--- src/rtl/cache_miss_handler.sv ---
//------------------------------------------------------------------------------
// Module  : cache_miss_handler
// Brief   : Load-miss refill and store write-through controller between the
//           CPU port, a direct-mapped one-word-per-line cache and data memory.
// Revision: 1.0 - initial release
//------------------------------------------------------------------------------
`default_nettype none

module cache_miss_handler #(
  parameter int ADDR_WIDTH = 32,
  parameter int DATA_WIDTH = 32,
  parameter int CNT_WIDTH  = 16
) (
  input  logic                  clk,
  input  logic                  rst,
  input  logic                  cpu_req,
  input  logic                  cpu_we,
  input  logic [ADDR_WIDTH-1:0] cpu_addr,
  input  logic [DATA_WIDTH-1:0] cpu_wdata,
  output logic                  stall,
  output logic [DATA_WIDTH-1:0] cpu_rdata,
  input  logic                  cache_hit,
  input  logic [DATA_WIDTH-1:0] cache_rdata,
  output logic                  fill_en,
  output logic [ADDR_WIDTH-1:0] fill_addr,
  output logic [DATA_WIDTH-1:0] fill_data,
  output logic                  mem_req_valid,
  output logic                  mem_req_we,
  output logic [ADDR_WIDTH-1:0] mem_req_addr,
  output logic [DATA_WIDTH-1:0] mem_req_wdata,
  input  logic                  mem_req_ready,
  input  logic                  mem_resp_valid,
  input  logic [DATA_WIDTH-1:0] mem_resp_data,
  output logic [CNT_WIDTH-1:0]  hit_count,
  output logic [CNT_WIDTH-1:0]  miss_count
);

  typedef enum logic [1:0] {
    S_IDLE = 2'd0,
    S_REQ  = 2'd1,
    S_WAIT = 2'd2,
    S_FILL = 2'd3
  } state_t;

  localparam logic [ADDR_WIDTH-1:0] c_align_mask = ~(ADDR_WIDTH'(3));
  localparam logic [CNT_WIDTH-1:0]  c_cnt_max    = '1;

  state_t                r_state;
  logic [ADDR_WIDTH-1:0] r_addr;
  logic [DATA_WIDTH-1:0] r_wdata;
  logic [DATA_WIDTH-1:0] r_resp;
  logic                  r_we;
  logic                  r_store_hit;
  logic                  r_mem_req_valid;
  logic                  r_fill_en;
  logic [DATA_WIDTH-1:0] r_fill_data;
  logic [CNT_WIDTH-1:0]  r_hit_count;
  logic [CNT_WIDTH-1:0]  r_miss_count;

  logic w_idle;
  logic w_load_hit;
  logic w_go_mem;

  assign w_idle     = (r_state == S_IDLE);
  assign w_load_hit = w_idle & cpu_req & ~cpu_we & cache_hit;
  // Any store, or a load that misses, needs a memory transaction.
  assign w_go_mem   = w_idle & cpu_req & (cpu_we | ~cache_hit);

  always_comb begin
    stall     = 1'b0;
    cpu_rdata = '0;
    case (r_state)
      S_IDLE:  stall = w_go_mem;
      S_REQ:   stall = 1'b1;
      S_WAIT:  stall = 1'b1;
      default: stall = 1'b0;
    endcase
    if (w_load_hit) begin
      cpu_rdata = cache_rdata;
    end else if (r_state == S_FILL && !r_we) begin
      cpu_rdata = r_resp;
    end
  end

  always_ff @(posedge clk) begin
    if (rst) begin
      r_state         <= S_IDLE;
      r_addr          <= '0;
      r_wdata         <= '0;
      r_resp          <= '0;
      r_we            <= 1'b0;
      r_store_hit     <= 1'b0;
      r_mem_req_valid <= 1'b0;
      r_fill_en       <= 1'b0;
      r_fill_data     <= '0;
      r_hit_count     <= '0;
      r_miss_count    <= '0;
    end else begin
      case (r_state)
        S_IDLE: begin
          if (w_load_hit && r_hit_count != c_cnt_max) begin
            r_hit_count <= r_hit_count + 1'b1;
          end
          if (w_go_mem) begin
            r_addr          <= cpu_addr & c_align_mask;
            r_we            <= cpu_we;
            r_mem_req_valid <= 1'b1;
            r_state         <= S_REQ;
            if (cpu_we) begin
              r_wdata     <= cpu_wdata;
              r_store_hit <= cache_hit;
            end else begin
              r_store_hit <= 1'b0;
              if (r_miss_count != c_cnt_max) begin
                r_miss_count <= r_miss_count + 1'b1;
              end
            end
          end
        end
        S_REQ: begin
          if (mem_req_ready) begin
            r_mem_req_valid <= 1'b0;
            r_state         <= S_WAIT;
          end
        end
        S_WAIT: begin
          if (mem_resp_valid) begin
            r_resp      <= mem_resp_data;
            // A store miss does not allocate; its fill strobe stays low.
            r_fill_en   <= r_we ? r_store_hit : 1'b1;
            r_fill_data <= r_we ? r_wdata : mem_resp_data;
            r_state     <= S_FILL;
          end
        end
        default: begin
          r_fill_en <= 1'b0;
          r_state   <= S_IDLE;
        end
      endcase
    end
  end

  assign fill_en       = r_fill_en;
  assign fill_addr     = r_addr;
  assign fill_data     = r_fill_data;
  assign mem_req_valid = r_mem_req_valid;
  assign mem_req_we    = r_we;
  assign mem_req_addr  = r_addr;
  assign mem_req_wdata = r_wdata;
  assign hit_count     = r_hit_count;
  assign miss_count    = r_miss_count;

endmodule

`default_nettype wire

--- config.mk ---
export PLATFORM = ihp-sg13g2
export DESIGN_NAME = cache_miss_handler
export DESIGN_NICKNAME = d
export VERILOG_FILES = /design/src/rtl/cache_miss_handler.sv
export SDC_FILE = /design/constraint.sdc
export NUM_CORES = 1
export LEC_CHECK = 0
export BUFFER_PORTS_ARGS = -buffer_cell sg13g2_buf_2
export CORE_AREA = 24 24 204 207
export DETAILED_ROUTE_END_ITERATION = 8
export DIE_AREA = 0 0 228 231
export GPL_TIMING_DRIVEN = 0
export PLACE_DENSITY_LB_ADDON = 0.25
export SETUP_SLACK_MARGIN = 0.15
export SYNTH_ARGS = -nofsm -noshare
export SYNTH_HDL_FRONTEND = slang
export SYNTH_SLANG_ARGS = --single-unit
--- constraint.sdc ---
create_clock -name clk -period 1.1 [get_ports clk]
set_input_delay 0.22 -clock clk [delete_from_list [all_inputs] [get_ports clk]]
set_output_delay 0.22 -clock clk [all_outputs]
set_load 0.02 [all_outputs]
Yosys cells after proc, flatten, opt, wreduce, memory -nomap -nowiden
Cells that the tools add are included.
{ "word_totals": {"regBits": 164, "in_bits": 135, "output_inout_bits": 196, "word_cells": 59} }
{ "op_classes": {"addsub": 2, "n_eq_ne": 8, "muxes": 15, "bitwise": 8, "reduce_logical": 15} }
{ "ops": {"columns": ["op", "count"], "rows": [
  ["32-bit two-way mux", 3],
  ["16-bit by 1-bit adder with 16-bit output, second input constant", 2],
  ["16-bit != test, second input constant", 2],
  ["3-bit AND reduction", 3],
  ["2-bit AND reduction", 4],
  ["2-bit two-way mux", 3],
  ["1-bit case mux with 2 select lines", 3],
  ["2-bit case mux with 3 select lines", 1],
  ["1-bit two-way mux", 5],
  ["1-bit AND", 4],
  ["2-bit == test, second input constant", 2],
  ["2-bit != test, second input constant", 2],
  ["4-bit AND reduction", 1],
  ["2-bit OR reduction", 2],
  ["1-bit NOT", 3],
  ["2-bit by 1-bit == test with 1-bit output, second input constant", 1],
  ["1-bit logical AND", 2],
  ["2-bit logical NOT", 1],
  ["2-bit by 1-bit != test with 1-bit output, second input constant", 1],
  ["2-bit nonzero test", 1],
  ["1-bit logical NOT", 1],
  ["1-bit OR", 1]
]} }

Depth between registers and ports, before layout
Gate-level depths: netlist of the first run.
{ "logic_depth": {"word_depth": 6, "ltp_mapped": 8, "mapped_depth_nobuf": 5} }

Worst setup path after synthesis of the first run
OpenSTA, ideal clock, no wires.
{ "synth_timing": {"kind": "flip-flop to output port", "from": "register r_we (netlist: mem_req_we)", "to": "output port cpu_rdata[10]", "t_arrival_ns": 0.939, "required_ns": 0.880, "setup_slack_ns": -0.059, "stages_incl_launch_ff": 8, "path_buffers": 3, "cell_sequence": "dfrbpq_1 buf_1 inv_1 and3_1 buf_1 buf_1 a22oi_1 inv_1"} }
{ "synth_via": {"elab_chain_len": 4} }
{ "synth_rtl": {"columns": ["element", "line", "rtl"], "rows": [
  ["start: declaration", "52", "logic r_we;"],
  ["start signal: assignment", "106", "r_we <= cpu_we;"],
  ["1-bit logical NOT", "80", "end else if (r_state == S_FILL && !r_we) begin"],
  ["1-bit logical AND", "80", null],
  ["32-bit two-way mux", "80", null],
  ["32-bit two-way mux", "78", "if (w_load_hit) begin"],
  ["end: declaration", "21", "output logic [DATA_WIDTH-1:0] cpu_rdata,"]
]} }
Every way passes these cells.

Worst setup path in the final report of the first run
{ "layout_timing": {"from": "register r_state[1]", "to": "register r_hit_count[6] (netlist: hit_count[6])"} }
{ "layout_via": {"elab_chain_len": 6} }
{ "layout_rtl": {"columns": ["element", "line", "rtl"], "rows": [
  ["start: declaration", "48", "state_t r_state;"],
  ["start signal: assignment", "87", "r_state <= S_IDLE;"],
  ["start signal: assignment", "108", "r_state <= S_REQ;"],
  ["start signal: assignment", "123", "r_state <= S_WAIT;"],
  ["2-bit logical NOT *", "64, 99", null],
  ["1-bit AND (3 in a row)", "65", "assign w_load_hit = w_idle & cpu_req & ~cpu_we & cache_hit;"],
  ["1-bit logical AND", "101", "if (w_load_hit && r_hit_count != c_cnt_max) begin"],
  ["2-bit AND reduction (no source line) *", null, null],
  ["end signal: assignment", "102", "r_hit_count <= r_hit_count + 1'b1;"],
  ["end: declaration", "57", "logic [CNT_WIDTH-1:0] r_hit_count;"]
]} }
Every way passes the cells marked *; elsewhere a longest branch is shown, timed or not.
A chain may end at the register's enable or synchronous reset.

==> results by group, run 1 <==
Worst hold path
  – HP Start: cpu_addr[11]
  – Worst Hold End: fill_addr[11]
  – Hold Crit Class: in2reg
  – Worst hold path depth: 3

Timing
  – Relative slew slack: 88.1%
  – Period utilization: 174%
  – Final hold vios: 0
  – RSZ-0062 raised after global routing: true
  – Max Clk Rate: 522 MHz
  – Slack of the critical path: -0.815 ns
  – Skew final: 0.00795 ns
  – Worst Tran Pin Value: 0.298 ns
  – Final Max Tran Viols: 0
  – Setup violations, final: 192
  – Crit path time final: 1.92 ns
  – Max-fanout violation count: 1

Layout
  – Nets: 1744
  – Ratio of cells with drive above 1 in the final layout: 44.7%
  – Final Instance Count excl. Fillers: 1613
  – Area occupied by multi-input gates: 6310 um^2
  – Number of fill cells: 1226
  – Antenna Cells: 0
  – Layout area overhead: 70.1%
  – Register area: 8070 um^2
  – Final Core Density: 78.3%
  – Final Cell Area: 25000 um^2

Synth
  – Count of cell types in the netlist: 34
  – Synthesized area per cell: 16.0 um^2
  – Synth warn: 1
  – FF+latch count, synth: 164
  – Synth Instances: 922
  – Post-Syn Area: 14700 um^2
  – Seq/Total Area, Yosys: 54.6%

Detailed routing
  – DR pass1 iterations: 4
  – DRC: 0
  – ANT nets after route: 0
  – DRT Wirelength: 48600 um
  – Via count: 8749
  – Metal3 WL: 20800 um
  – Metal4 wire len: 1870 um
  – Via density: 5.42
  – Initial DRC count: 483
  – Wl on Metal2: 25900 um
  – WL/cell: 30.1 um

Status
  – Violated checks: fanout limit, setup timing
  – Status: complete, but fails checks

Floorplan
  – Initial Util: 46.0%
  – Die height: 231 um
  – Row count: 47
  – DIE AREA: 52700 um^2
  – Core Area: 32000 um^2
  – Tapcell count: 0
  – Die W: 228 um
  – # IOs: 331

GRT
  – Grt ovf: 0
  – Number of global-route vias before repair: 8620
  – Largest net degree at the start of global routing: 17
  – GR Util All Layers: 11.3%
  – Antenna violations before repair: 0
  – First-pass GRT wire length: 66600 um

Flow run
  – Max cap viols: 0

Placement
  – Placed cells: 1466
  – Gpl congestion: 0.622
  – Half-perimeter wire length after placement: 34800 um
  – PortBufs: 322
  – Cell Area, Placed: 19500 um^2

Critical path
  – Critical Path RT: 1.35 ns
  – Reg2reg setup slack: -0.82 ns
  – Reg-to-Reg End: hit_count[6]
  – Critical path fanouts, max: 2
  – Critical Path End Type: register
  – R2R Path Start: r_state[1]
  – Crit path arrival time: 2.16 ns
  – Reg2Reg Depth: 20
  – Crit path kind: reg2reg
  – CP Launch Type: register

Power
  – Worst vdd ir: 8.00 mV
  – Pwr per Cell Area: 685 nW/um^2
  – Static Leakage: 706 nW
  – Overall Power: 17.1 mW

CTS
  – Worst-path clk slew: 0.03 ns
  – H-tree Lvls: 5
  – Root Buffer: buf_8
  – Clock Tree Buf Depth: 3
  – Worst-skew pair later-pin latency: 0.37 ns
  – Clock sink count: 164
  – CTS tree: built
  – TritonCTS buffer count: 49
[layer usage]
layer | vias to the layer above | part of all wire [%] | track usage [%]
Metal1 | 4375 | - | -
Metal2 | 4102 | 53 | 28.2
Metal3 | 268 | 43 | 17.6
Metal4 | 4 | 3.9 | 0.368
Metal5 | - | 0.025 | 0
[cell usage after synthesis, drive strengths merged]
cell    instances  area (um^2)
nand2b          7         63.5
tiehi           1         7.26
nand2         199         1440
dfrbpq        164         8030
and2            4         36.3
o21ai          10         90.7
a221oi          4         58.1
nand3          15          136
buf           102          867
nor4            8          109
nand3b          1         12.7
xor2            3         43.5
or3             1         12.7
mux2           32          581
nor3           43          405
a21oi         114         1030
or2             4         36.3
nand4          12          131
and3            8          102
xnor2           8          116
tielo           1         7.26
nor2           96          711
a22oi          32          347
and4            3         43.5
inv            45          245
nor2b           5         49.0
[through the flow]
step	TNS, ns	hold WS, ns	setup WS (ns)
floorplan	0	0.267	0.0432
global placement	-13.99	0.276	-0.259
detailed placement	-78.36	0.284	-0.806
CTS	-49.72	0.000660	-0.642
global route	-70.04	-0.00846	-0.865
finish	-57.74	0.0260	-0.815
[cell usage in the layout (no fill, tap or decap), drive strengths merged]
master and instances:
inv 49, dlygate4sd3 19, tiehi 164, and4 3
a21oi 114, nand4 12, nor2 96, and3 8
nor2b 5, or2 4, nor4 8, dfrbpq 164
nand2b 7, and2 4, a221oi 4, buf 604
o21ai 10, nor3 43, xnor2 8, nand2 199
xor2 3, nand3b 1, nand3 15, a22oi 32
or3 1, mux2 32, tielo 4
[final cells by class]
cell class,instances,share of cell area [%]
Clock inverter,4,0.0870
Clock buffer,51,6.07
Sequential cell,164,32.2
Buffer,102,6.75
Tie cell,168,4.87
Timing Repair Buffer,470,23.6
Multi-Input combinational cell,609,25.2
Inverter,45,1.22
[power by group]
part / switching, mW / total [mW] / internal, mW
registers: 0.113 / 8.50 / 8.39
clock network: 2.03 / 6.37 / 4.34
logic: 1.10 / 2.27 / 1.17
total: 3.25 / 17.1 / 13.9
[timing repair]
action | in CTS | in global routing
endpoints found under the hold margin | 13 | 6
hold buffers | 13 | 6
pin swaps | 39 | 121
setup endpoints to repair | 239 | 295
resized for setup | 257 | 177
setup buffers | 57 | 16
[worst max-delay path: stages, from the launching register on]
cell,delay [ns]
dfrbpq_2,0.19
buf_16,0.08
or2_1,0.12
nor3_2,0.11
buf_1,0.10
buf_1,0.06
buf_1,0.07
buf_2,0.08
buf_2,0.07
buf_2,0.07
buf_2,0.06
buf_2,0.06
buf_2,0.07
buf_2,0.08
buf_2,0.07
buf_2,0.07
buf_8,0.07
buf_2,0.07
nand4_1,0.11
xor2_1,0.13
nor2_1,0.05
[worst max-delay path by stage]
stage / startpoint / endpoint / slack, ns / cells after the start
floorplan: r_state[1] / cpu_rdata[10] / 0.04 / 7
global placement: cpu_we / cpu_rdata[21] / -0.26 / 8
detailed placement: cpu_we / cpu_rdata[21] / -0.81 / 10
CTS: r_state[1] / hit_count[11] / -0.64 / 20
global route: r_state[0] / hit_count[11] / -0.87 / 20
finish: r_state[1] / hit_count[6] / -0.82 / 20
[cell families after synthesis]
logic type	synth area share, %
AND/OR/NAND/NOR	22.4
flip-flops	54.6
AO/OA/AOI/OAI	10.4
buffers and inverters	7.55
multiplexers	3.94
XOR/XNOR	1.08
other	0.0986
[flip-flops by register name, summed over array words and instances, names as in the netlist]
register,count
fill_data,32
mem_req_wdata,32
r_resp,32
fill_addr,30
hit_count,16
miss_count,16
r_state,2
fill_en,1
mem_req_valid,1
mem_req_we,1
r_store_hit,1
Power figures use the tool's default switching activity.
==> run 2, diff against run 1 <==
Settings changed: CELL_PAD_IN_SITES_DETAIL_PLACEMENT set to 1, CELL_PAD_IN_SITES_GLOBAL_PLACEMENT set to 2, CORE_AREA 24 24 204 207 to 24 24 243 246, DIE_AREA 0 0 228 231 to 0 0 267 270, RECOVER_POWER set to 100.
Clock period 1.1 ns to 2.2 ns, I/O delays scaled along.
==> results by group, run 2 (synthesized netlist as in run 1, its figures left out) <==
Status
  – Status: complete, but fails checks
  – Violated checks: fanout limit

GRT
  – Grt ovf: 0 (unchanged)
  – GR Util All Layers: 8.53% (-2.8 points)
  – First-pass GRT wire length: 68600 um (+2.9%)
  – Largest net degree at the start of global routing: 17 (unchanged)
  – Antenna violations before repair: 0 (unchanged)
  – Number of global-route vias before repair: 8820 (+2.3%)

Layout
  – Antenna Cells: 0 (unchanged)
  – Ratio of cells with drive above 1 in the final layout: 19.8% (-25 points)
  – Most common cell after layout, fill and taps aside: buf_1
  – Layout area overhead: 42.8%
  – Final Instance Count excl. Fillers: 1548 (-4.0%)
  – Final Core Density: 43.8% (-34 points)
  – Nets: 1681 (-3.6%)
  – Most frequent cells in the layout: buf_1, buf_2, nand2_1

Detailed routing
  – Via count: 7856 (-10%)
  – WL/cell: 30.6 um (+1.7%)
  – DRC: 0 (unchanged)
  – DRT Wirelength: 47400 um (-2.4%)
  – Via density: 5.07 (-6.4%)
  – DR pass1 iterations: 4 (unchanged)
  – Initial DRC count: 235 (-51%)
  – ANT nets after route: 0 (unchanged)

CTS
  – H-tree Lvls: 5 (unchanged)
  – Root Buffer: buf_8
  – TritonCTS buffer count: 49 (unchanged)
  – Worst-skew pair later-pin latency: 0.37 ns (about the same)
  – Clock sink count: 164 (unchanged)
  – Clock Tree Buf Depth: 3 (unchanged)
  – CTS tree: built
  – Worst-path clk slew: 0.03 ns (about the same)

Critical path
  – Setup crit start: r_state[0]
  – Reg2Reg Depth: 24 (+20%)
  – Worst-path cell chain: buf_8, buf_16, or2_1, nor3_2, buf_1, buf_1, buf_1, buf_1, buf_1, buf_1, buf_1, buf_1, buf_1, buf_1, buf_1, buf_1, buf_1, buf_1, buf_1, buf_2, nand4_1, buf_1, o21ai_1, nor2_1
  – Crit path kind: reg2reg
  – Critical Path RT: 2.45 ns (+1.10 ns)
  – CP Launch Type: register
  – R2R Path Start: r_state[0]
  – Crit path arrival time: 2.39 ns (+0.23 ns)
  – Reg-to-Reg End: hit_count[11]
  – Critical Path End Type: register
  – Critical path fanouts, max: 4 (+2)
  – Reg2reg setup slack: 0.06 ns (+0.87 ns)
  – Critical Path Slowest Stage Cell: dfrbpq_2
  – Critical path's largest stage delay: 0.19 ns (about the same)
  – CP dominant cell by count: buf_1

Floorplan
  – Die height: 270 um (+17%)
  – # IOs: 331 (unchanged)
  – Die W: 267 um (+17%)
  – DIE AREA: 72100 um^2 (+37%)
  – Initial Util: 30.7% (-15 points)
  – Row count: 58 (+23%)
  – Core Area: 48000 um^2 (+50%)
  – Tapcell count: 0 (unchanged)

Timing
  – RSZ-0062 raised after global routing: true
  – Final TNS setup: 0 ns (+57.74 ns)
  – Max-fanout violation count: 1 (unchanged)
  – Final Max Tran Viols: 0 (unchanged)
  – Worst Tran Pin Value: 0.274 ns (-0.0239 ns)
  – Skew final: 0.00859 ns (+0.000641 ns)
  – Period utilization: 97.3% (-77 points)
  – Crit path time final: 2.14 ns (+0.226 ns)
  – Relative slew slack: 89.1% (+0.95 points)
  – Max Clk Rate: 467 MHz (-11%)
  – Setup violations, final: 0 (-100%)
  – Fin Hold WS: 0.235 ns (+0.209 ns)
  – Final hold vios: 0 (unchanged)

Worst hold path
  – Hold Crit Class: in2reg
  – Worst Hold End: fill_addr[3]
  – Worst hold path depth: 3 (unchanged)
  – HP Start: cpu_addr[3]

Power
  – Pwr per Cell Area: 390 nW/um^2 (-43%)
  – Static Leakage: 1660 nW (+140%)
  – Worst vdd ir: 9.87 mV (+23%)

Placement
  – Gpl congestion: 0.601 (-3.3%)
  – Placed cells: 1466 (unchanged)
  – Half-perimeter wire length after placement: 38900 um (+12%)
  – PortBufs: 322 (unchanged)

Flow run
  – Max cap viols: 0 (unchanged)
[run 2: changes by cell type in the layout (fill, tap and decap cells not counted), moves of 19 or more]
cell,previous run,this run
inv_2,33,0
buf_2,325,228
a21oi_2,55,0
buf_1,105,263
a21oi_1,59,114
nand2_2,77,0
buf_8,120,44
nand2_1,122,199
inv_1,16,49
buf_16,48,19
dlygate4sd3_1,19,0
[run 2: worst max-delay path by stage]
stage,to,slack (ns),depth (start not counted)
floorplan,cpu_rdata[10],0.63,7
global placement,cpu_rdata[22],0.25,8
detailed placement,cpu_rdata[30],-0.22,10
CTS,cpu_rdata[30],0.14,11
global route,hit_count[11],-0.06,24
finish,hit_count[11],0.06,24
[run 2: per-stage QoR]
step           power, mW  setup WS, ns  cell area [um^2]
6_report            8.21        0.0585             21000
4_1_cts             8.28         0.137             21100
2_1_floorplan       4.66         0.633             15900
5_1_grt             8.51       -0.0565             21000
3_5_place_dp        5.02        -0.220             19300
3_3_place_gp        4.98         0.246             18800
[run 2: critical path, delay by kind of cell, from the launching register on]
family	cells	cell delay (ns)
AOI/OAI and AO/OA	1	0.05
and+or+nand+nor	4	0.43
DFF	1	0.19
buffers and inverters	19	1.33
[run 2: cell type report]
type | instances | area [um^2]
buffer | 102 | 894
sequential | 164 | 8040
multi-input combinational | 609 | 5560
clock inverter | 4 | 21.8
fill | 3467 | 27000
tie | 168 | 1220
inverter | 45 | 245
timing repair buffer | 407 | 3540
clock buffer | 49 | 1500
[run 2: power breakdown]
| group | switching [mW] | internal [mW] |
|---|---|---|
| sequential | 0.0509 | 4.19 |
| combinational | 0.449 | 0.312 |
| clock | 1.04 | 2.16 |
[run 2: timing repair]
action	4_1_cts	5_1_grt
setup buffers	19	10
hold endpoints to repair	0	0
resized for setup	27	9
cloned	0	0
setup endpoints to repair	33	35
hold buffers	0	0
pin swaps	2	4
[run 2: per-layer routing]
layer   global-route usage [%]  vias to the layer above  wire [um]  part of all wire [%]
Metal1                       -                     4239          -                     -
Metal2                    20.2                     3585      24900                    52
Metal3                    14.5                       32      22400                    47
Metal4                       0                        0        215                  0.45
Metal5                       0                        -          0                     0
